### config.mk
export PLATFORM = ihp-sg13g2
export DESIGN_NAME = seq_detector_param
export DESIGN_NICKNAME = d
export VERILOG_FILES = /design/src/rtl/seq_pkg.sv /design/src/rtl/seq_match_counter.sv /design/src/rtl/seq_detector_param.sv
export SDC_FILE = /design/constraint.sdc
export NUM_CORES = 1
export LEC_CHECK = 0
export BUFFER_PORTS_ARGS = -buffer_cell sg13g2_buf_2
export CAP_MARGIN = 20
export CORE_AREA = 25 25 88 91
export DETAILED_ROUTE_END_ITERATION = 12
export DIE_AREA = 0 0 113 116
export GPL_TIMING_DRIVEN = 0
export PLACE_DENSITY = 0.56
export RECOVER_POWER = 50
export SLEW_MARGIN = 20
export SYNTH_ARGS = -nofsm -noshare
export SYNTH_HDL_FRONTEND = slang
export SYNTH_SLANG_ARGS = --single-unit
### constraint.sdc
create_clock -name clk -period 2.16 [get_ports clk]
set_input_delay 0.324 -clock clk [delete_from_list [all_inputs] [get_ports clk]]
set_output_delay 0.324 -clock clk [all_outputs]
set_load 0.01 [all_outputs]
### src/rtl/seq_pkg.sv
// Shared constants and helpers for the parameterised sequence detector.
package seq_pkg;

    localparam logic FOUND    = 1'b1;
    localparam logic NOTFOUND = 1'b0;

    // Bits needed to encode states S0..Sn.
    function automatic int state_width(input int n);
        return $clog2(n + 1);
    endfunction

endpackage

### src/rtl/seq_match_counter.sv
// Saturating match counter with synchronous clear; clear wins over increment.
module seq_match_counter
    import seq_pkg::*;
#(
    parameter int unsigned CW = 8
) (
    input  logic          clk,
    input  logic          reset,
    input  logic          clr,
    input  logic          inc,
    output logic [CW-1:0] count,
    output logic          sat
);

    if (CW < 1 || CW > 16) begin : g_bad_cw
        $error("seq_match_counter: CW must be in 1..16");
    end

    logic [CW-1:0] count_q, count_d;

    assign sat   = (count_q == {CW{1'b1}});
    assign count = count_q;

    always_comb begin
        count_d = count_q;
        if (clr) begin
            count_d = '0;
        end else if (inc && !sat) begin
            count_d = count_q + 1'b1;
        end
    end

    always_ff @(posedge clk) begin
        if (reset) begin
            count_q <= '0;
        end else begin
            count_q <= count_d;
        end
    end

endmodule

### src/rtl/seq_detector_param.sv
// Moore serial pattern detector; next-state table is built at elaboration
// from PATTERN using the longest-suffix-that-is-a-prefix rule.
module seq_detector_param
    import seq_pkg::*;
#(
    parameter int unsigned       N       = 4,
    parameter logic [N-1:0]      PATTERN = 4'b1001,
    parameter int unsigned       OVERLAP = 1,
    parameter int unsigned       CW      = 8
) (
    input  logic                      clk,
    input  logic                      reset,
    input  logic                      x,
    input  logic                      en,
    input  logic                      clr,
    output logic                      y,
    output logic [CW-1:0]             count,
    output logic                      sat,
    output logic [state_width(N)-1:0] progress
);

    if (N < 2 || N > 8) begin : g_bad_n
        $error("seq_detector_param: N must be in 2..8");
    end

    localparam int SW    = state_width(N);
    localparam int TblSz = 2 ** (SW + 1);

    // State reached from Sk on bit b. With OVERLAP=0, SN behaves as S0.
    function automatic logic [SW-1:0] kmp_next(input int k, input logic b);
        logic [N:0] s;
        int         start;
        int         len;
        int         best;
        logic       ok;
        start = (k == int'(N) && OVERLAP == 0) ? 0 : k;
        s     = '0;
        for (int i = 0; i < int'(N); i++) begin
            s[i] = PATTERN[int'(N) - 1 - i];
        end
        s[start] = b;
        len      = start + 1;
        best     = 0;
        for (int j = 1; j <= int'(N); j++) begin
            if (j <= len) begin
                ok = 1'b1;
                for (int t = 0; t < int'(N); t++) begin
                    if (t < j) begin
                        if (s[len - j + t] != PATTERN[int'(N) - 1 - t]) begin
                            ok = 1'b0;
                        end
                    end
                end
                if (ok) begin
                    best = j;
                end
            end
        end
        return SW'(best);
    endfunction

    // Indexed by {state, x}; unreachable encodings fall back to S0.
    logic [SW-1:0] nxt_tab [TblSz];

    for (genvar g = 0; g < TblSz; g++) begin : g_tbl
        if ((g / 2) <= int'(N)) begin : g_live
            assign nxt_tab[g] = kmp_next(g / 2, logic'(g % 2));
        end else begin : g_dead
            assign nxt_tab[g] = '0;
        end
    end

    logic [SW-1:0] state_q, state_d;
    logic          inc;

    always_comb begin
        state_d = state_q;
        if (en) begin
            state_d = nxt_tab[{state_q, x}];
        end
    end

    always_ff @(posedge clk) begin
        if (reset) begin
            state_q <= '0;
        end else begin
            state_q <= state_d;
        end
    end

    assign inc      = en && (state_d == SW'(N));
    assign y        = (state_q == SW'(N)) ? FOUND : NOTFOUND;
    assign progress = state_q;

    seq_match_counter #(
        .CW (CW)
    ) u_counter (
        .clk   (clk),
        .reset (reset),
        .clr   (clr),
        .inc   (inc),
        .count (count),
        .sat   (sat)
    );

endmodule

==> summary.md, run 1 <==
| Metric | Value |
|---|---|
| Vias in the first global route | `569` |
| Hold path cells | `2` |
| DRT Wirelength | `about 2300 um` |
| Setup ws final | `~0.84 ns` |
| CP arrival | `1.00 ns` |
| I/O pin count | `18` |
| Worst Skew | `between 0.0015 and 0.002 ns` |
| Clock latency on the worst-skew pair | `between 0.15 and 0.2 ns` |
| Yosys warnings | `1` |
| Clk buf depth | `2` |
| Slew HR | `0.918` |
| Tap cell count | `0` |
| Clock sinks | `11` |
| Routed vias/inst | `approximately 5.4` |
| Fmax | `0.757 GHz` |
| Global Route Usage Sum | `0.0250` |
| Pwr Total | `roughly 370 uW` |
| CTS tree | `built` |
| Antenna diode count | `0` |
| Layout cell share with drive strength beyond 1 | `0.105` |
| Pre-CTS setup slack | `between 0.9 and 1 ns` |
| Critical R2R Launch | `progress[0]` |
| Area grow syn2layout | `21.6%` |
| Synth unique cells | `26` |
| CTS root buffer | `buf_2` |
| Synth Instances | `74` |
| Hold buffers post-CTS | `0` |
| Crit path time final | `1.32 ns` |
| Number of buffers created by CTS | `3` |
| Crit path kind | `reg -> out` |
| Routed wire per std cell | `21.5 um` |
| Routability cong. | `between 0.4 and 0.5` |
| Initial core utilization | `0.279` |
| Reg2Reg Setup Slack | `1.07 ns` |
| Largest net degree at the start of global routing | `9` |
| Vias | `between 500 and 600` |
| Hold crit path type | `in -> reg` |
| Critical Path RT | `1.84 ns` |
| Leak | `~0.16 uW` |
| FF+latch count, synth | `11` |
| Die X | `roughly 110 um` |
| Max-cap violations | `0` |
| Antenna viol nets, final | `0` |
| # Post-CTS Setup Buffers | `0` |
| Final global-route overflow total | `0` |
| Crit Path Max Fanout | `5` |
| Setup violations, final | `0` |
| H-tree depth | `1` |
| Nets | `111` |
| Post-synthesis sequential area ratio | `0.481` |
| Overall die area | `0.0131 mm^2` |
| Max-fanout violation count | `0` |
| Post-DP HPWL | `1810 um` |
| RSZ-0062 raised after global routing | `false` |
| # rows | `17` |
| Synthesized area per cell | `15.1 um^2` |
| Worst Hold Path EP | `progress[1]` |
| Status | `finished clean` |
| Min-delay src | `reset` |
| Clock-pin transition on the worst setup and hold timing paths | `0.07 ns` |
| IO Port Bufs | `17` |
| Layout Utilization | `0.339` |
| DR pass1 iterations | `4` |
| Worst-Margin Slew | `slightly above 0.2 ns` |
| # resized after CTS | `0` |
| Type of origin of the critical path | `register` |
| Final Hold Viols | `0` |
| Crit end category | `primary output` |
| Initial antenna violation count | `0` |
| Setup tns final | `0 ns` |
| Cell Pwr Density | `between 200 and 300 mW/mm^2` |
| Tcrit/Tclk final | `0.612` |
| Chip height | `116 um` |
| Core area | `0.00401 mm^2` |
| Iter 0 DRT Violations | `28` |
| Slew Viols, Final | `0` |
| Mapped cell area | `0.00112 mm^2` |
| DRC | `0` |
| FF-to-FF End | `u_counter.count[1]` |
| Reg2reg path depth | `4` |
| First-pass GRT wire length | `3590 um` |
| Maximum vdd ir drop | `roughly 0.0013 V` |
cell usage in the layout, fill, tap and decap left out:
| cell | instances |
|---|---|
| nor3_2 | 1 |
| or3_1 | 1 |
| or4_1 | 1 |
| nor2b_1 | 1 |
| nand3b_1 | 1 |
| nand2b_1 | 3 |
| and2_1 | 1 |
| tiehi | 11 |
| a21o_1 | 1 |
| or2_1 | 3 |
| nand4_1 | 2 |
| nor2_1 | 9 |
| o21ai_1 | 4 |
| a21oi_1 | 7 |
| a22oi_1 | 1 |
| buf_2 | 10 |
| and3_1 | 1 |
| nand2_1 | 3 |
| a221oi_1 | 1 |
| nor3_1 | 8 |
| mux2_1 | 1 |
| and4_1 | 1 |
| nor4_1 | 2 |
| buf_1 | 11 |
| dfrbpq_1 | 11 |
| nand3_1 | 2 |
| inv_1 | 7 |
worst max path at each step:
stage,from,endpoint,cells after the start
finish,u_counter.count[1],sat,3
global route,u_counter.count[1],sat,3
CTS,u_counter.count[1],sat,3
detailed placement,en,u_counter.count[1],5
global placement,en,u_counter.count[1],5
floorplan,x,u_counter.count[1],4
routing by layer:
metal   wire (um)  global-route usage  vias up
Metal1          -                   -      322
Metal2       1420              0.0707      238
Metal3        812              0.0333       10
Metal4         29                   0        0
Metal5          0                   0        -
per-stage QoR:
stage          cell area (um^2)  instances  hold WS [ns]
3_5_place_dp               1350        101         0.321
2_1_floorplan              1190         84         0.319
6_report                   1360        105         0.303
4_1_cts                    1380        105         0.297
5_1_grt                    1360        105         0.296
3_3_place_gp               1350        101         0.317
kinds of logic (layout without fill, tap and decap cells):
family,count (synthesis),in the layout,share of synthesized area
AND/OR/NAND/NOR,40,40,0.337
buffers and inverters,7,28,0.0357
flip-flops,11,11,0.481
multiplexers,1,1,0.0162
AO/OA/AOI/OAI,14,14,0.123
other,1,11,0.00648
worst max-delay path: stages, from the launching register on:
cell and delay (ns):
dfrbpq_1 0.25, nand4_1 0.22, nor2_1 0.22, buf_2 0.14
flip-flops by register name, summed over array words and instances, names as in the netlist:
signal	count
u_counter.count	8
progress	3
layout make-up:
cell class              instances  area (um^2)
fillers                       290         2650
tie cells                      11         79.8
clock inverters                 1         5.44
clock buffers                   3         27.2
repair buffers                 17          136
multi-input cells              55          533
flip-flops and latches         11          539
inverters                       6         32.7
plain buffers                   1         7.26
cell usage after synthesis (all sizes together):
cell / instances / area (um^2)
nor2b: 1 / 9.07
nor2: 9 / 65.3
nand3b: 1 / 12.7
and2: 1 / 9.07
a21oi: 7 / 63.5
nand2b: 3 / 27.2
and4: 1 / 14.5
or3: 1 / 12.7
a22oi: 1 / 10.8
nor4: 2 / 21.8
buf: 1 / 7.26
a221oi: 1 / 14.5
o21ai: 4 / 36.3
a21o: 1 / 12.7
nand2: 3 / 21.8
or4: 1 / 14.5
inv: 6 / 32.7
nor3: 9 / 88.9
nand4: 2 / 21.8
mux2: 1 / 18.1
dfrbpq: 11 / 539
or2: 3 / 27.2
nand3: 2 / 18.1
and3: 1 / 12.7
tiehi: 1 / 7.26
where the power goes:
| group | total (uW) | internal (uW) | switching [uW] |
|---|---|---|---|
| Clock | 73.0 | 29.2 | 43.7 |
| Combinational | 17.3 | 6.67 | 10.6 |
| Sequential | 277 | 275 | 1.99 |
Note: power is estimated with default switching activity, not from simulation.
==> inputs of run 2 (changes only) <==
--- a/config.mk
+++ b/config.mk
@@ -5,13 +5,14 @@
 export SDC_FILE = /design/constraint.sdc
 export NUM_CORES = 1
 export LEC_CHECK = 0
+export ABC_AREA = 1
 export BUFFER_PORTS_ARGS = -buffer_cell sg13g2_buf_2
 export CAP_MARGIN = 20
 export CORE_AREA = 25 25 88 91
 export DETAILED_ROUTE_END_ITERATION = 12
 export DIE_AREA = 0 0 113 116
 export GPL_TIMING_DRIVEN = 0
-export PLACE_DENSITY = 0.56
+export PLACE_DENSITY = 0.58
 export RECOVER_POWER = 50
 export SLEW_MARGIN = 20
 export SYNTH_ARGS = -nofsm -noshare
==> constraint.sdc (replaced) <==
create_clock -name clk -period 1.4 [get_ports clk]
set_input_delay 0.21 -clock clk [delete_from_list [all_inputs] [get_ports clk]]
set_output_delay 0.21 -clock clk [all_outputs]
set_load 0.01 [all_outputs]
==> summary.md, run 2 <==
| Metric | Value |
|---|---|
| Most frequent cells in the layout | `14 x nand2_1, 14 x buf_2, 13 x inv_1` |
| Cell Pwr Density | `386 mW/mm^2 (+43%)` |
| Crit end category | `primary output` |
| Crit path top cell by count | `buf_2` |
| WHS | `0.179 ns (-0.124 ns)` |
| Antenna viol nets, final | `0 (unchanged)` |
| Routed vias/inst | `5.06 (-6.8%)` |
| Status | `finished clean` |
| Critical Path RT | `1.19 ns (-0.65 ns)` |
| CTS root buffer | `buf_2` |
| Setup tns final | `0 ns (unchanged)` |
| Final global-route overflow total | `0 (unchanged)` |
| Max incr delay on CP | `0.22 ns (-0.03 ns)` |
| H-tree depth | `1 (unchanged)` |
| FF+latch count, synth | `11 (unchanged)` |
| Slew Viols, Final | `0 (unchanged)` |
| Synthesized area per cell | `14.1 um^2 (-6.9%)` |
| Maximum vdd ir drop | `0.00277 V (+110%)` |
| Fmax | `0.768 GHz` |
| Clock-pin transition on the worst setup and hold timing paths | `0.07 ns (about the same)` |
| Hold path cells | `2 (unchanged)` |
| Max reg flops | `8 (unchanged)` |
| Die X | `113 um (unchanged)` |
| Synth Instances | `83 (+12%)` |
| Clock sinks | `11 (unchanged)` |
| CP arrival | `1.09 ns (+0.09 ns)` |
| Post-DP HPWL | `1840 um (+1.6%)` |
| DRC | `0 (unchanged)` |
| Max-fanout violation count | `0 (unchanged)` |
| Crit path time final | `1.30 ns` |
| # rows | `17 (unchanged)` |
| Vias | `607 (+6.5%)` |
| Hold crit path type | `in -> reg` |
| Leading area contributor after synthesis | `dfrbpq_1` |
| CP max stage cell | `dfrbpq_2` |
| Routed wire per std cell | `20.0 um (-7.2%)` |
| Layout Utilization | `0.366 (+0.0267)` |
| DR pass1 iterations | `2 (-2)` |
| Tcrit/Tclk final | `0.931` |
| Antenna diode count | `0 (unchanged)` |
| Setup violations, final | `0 (unchanged)` |
| Type of origin of the critical path | `register` |
| Largest net degree at the start of global routing | `9 (unchanged)` |
| Number of buffers created by CTS | `3 (unchanged)` |
| DRT Wirelength | `2400 um (+6.1%)` |
| IO Port Bufs | `17 (unchanged)` |
| Nets | `126 (+14%)` |
| Design area | `0.00147 mm^2 (+7.9%)` |
| Routability cong. | `0.530 (+10%)` |
| Worst-Margin Slew | `0.157 ns (-0.0485 ns)` |
| Crit path kind | `reg -> out` |
| Synth unique cells | `19 (-27%)` |
| Layout cell share with drive strength beyond 1 | `0.242 (+0.137)` |
| Vias in the first global route | `595 (+4.6%)` |
| Count leader, synth | `nand2_1` |
| Critical-path cell list | `nand2_2 > nor3_2 > nand4_1 > buf_4 > buf_2 > inv_1 > buf_2` |
| Synth area leaders | `dfrbpq_1 46%, nand2_1 8.7%, nand3_1 7.8%` |
| Initial core utilization | `0.291 (+0.0122)` |
| Core area | `0.00401 mm^2 (unchanged)` |
| Post-synth top area share | `0.461 (-0.0202)` |
| Mapped cell area | `0.00117 mm^2 (+4.4%)` |
| Overall die area | `0.0131 mm^2 (unchanged)` |
| Chip height | `116 um (unchanged)` |
| Slew HR | `0.937 (+0.0193)` |
| Post-synthesis sequential area ratio | `0.461 (-0.0202)` |
| Reg2reg path depth | `8 (+4)` |
| First-pass GRT wire length | `3540 um (-1.4%)` |
| Tap cell count | `0 (unchanged)` |
| Commonest cells post-synth | `14 x nand2_1, 12 x inv_1, 11 x dfrbpq_1, 10 x nand3_1, 9 x a21oi_1` |
| Main flop type after synthesis | `dfrbpq_1` |
| Max-cap violations | `0 (unchanged)` |
| Leak | `0.158 uW (-3.6%)` |
| I/O pin count | `18 (unchanged)` |
| Hold buffers post-CTS | `0 (unchanged)` |
| Dpl cell area | `0.00141 mm^2 (+4.7%)` |
| Crit Path Max Fanout | `8 (+3)` |
| Global Route Usage Sum | `0.0258 (+0.000705)` |
| Yosys warnings | `1 (unchanged)` |
| Iter 0 DRT Violations | `38 (+36%)` |
| Area grow syn2layout | `25.6%` |
| Worst Skew | `0.00170 ns (+0.00000419 ns)` |
| Fill cells | `283 (-2.4%)` |
| Clock latency on the worst-skew pair | `0.17 ns (about the same)` |
| Initial antenna violation count | `0 (unchanged)` |
| CTS tree | `built` |
| Final Hold Viols | `0 (unchanged)` |
| RSZ-0062 raised after global routing | `false` |
| Setup ws final | `0.0972 ns (-0.741 ns)` |
| Clk buf depth | `2 (unchanged)` |
| Pre-CTS setup slack | `0.209 ns (-0.693 ns)` |
[run 2: cell count changes after synthesis, sizes merged, moves of 4 or more]
| cell | delta |
|---|---|
| nor3 | -7 |
| xnor2 | +4 |
| inv | +8 |
| nand3 | +8 |
| nand2 | +13 |
[run 2: stage by stage]
step           power, uW  instances
2_1_floorplan        448         93
3_3_place_gp         458        110
3_5_place_dp         459        112
4_1_cts              575        116
5_1_grt              594        120
6_report             566        120
[run 2: worst paths after layout]
kind,start,endpoint,slack [ns]
hold reg to reg,u_counter.count[1],u_counter.count[1],0.33
setup reg to reg,u_counter.count[1],u_counter.count[1],0.33
hold / removal,reset,progress[1],0.18
setup / recovery,u_counter.count[1],sat,0.1
[run 2: final cells by class]
class / instances / area, um^2 / area share
flip-flops and latches: 11 / 546 / 0.372
clock buffers: 3 / 27.2 / 0.0185
clock inverters: 1 / 5.44 / 0.00371
tie cells: 11 / 79.8 / 0.0544
multi-input cells: 56 / 524 / 0.357
inverters: 14 / 83.5 / 0.0569
plain buffers: 1 / 14.5 / 0.00989
repair buffers: 23 / 187 / 0.127
[run 2: worst max-delay path, delay by kind of cell, from the launching register on]
kind / cells / cell delay, ns
buffers and inverters: 4 / 0.37
flip-flops: 1 / 0.22
AND/OR/NAND/NOR: 3 / 0.35
[run 2: logic make-up (layout without fill, tap and decap cells)]
logic type / after synthesis / in the layout / synth area share
DFF: 11 / 11 / 0.461
buffers and inverters: 15 / 42 / 0.0839
other: 1 / 11 / 0.00621
xor gates and xnor gates: 4 / 4 / 0.0497
and+or+nand+nor: 38 / 38 / 0.283
AOI/OAI and AO/OA: 14 / 14 / 0.116
[run 2: routing by layer]
metal | track usage | vias up | wire (um)
Metal4 | 0.00457 | 0 | 106
Metal2 | 0.0541 | 256 | 1160
Metal3 | 0.0454 | 16 | 1130
Metal1 | - | 335 | -
Metal5 | 0 | - | 0
[run 2: what timing repair did]
action | 4_1_cts | 5_1_grt
setup endpoints to repair | 1 | 1
pin swaps | 1 | 1
gates resized for setup | 3 | 2
setup buffers | 0 | 4
[run 2: power breakdown]
group | internal, uW | switching [uW] | total [uW]
logic | 8.31 | 16.2 | 24.5
registers | 424 | 1.80 | 426
clock network | 45.1 | 70.3 | 116
total | 478 | 88.2 | 566
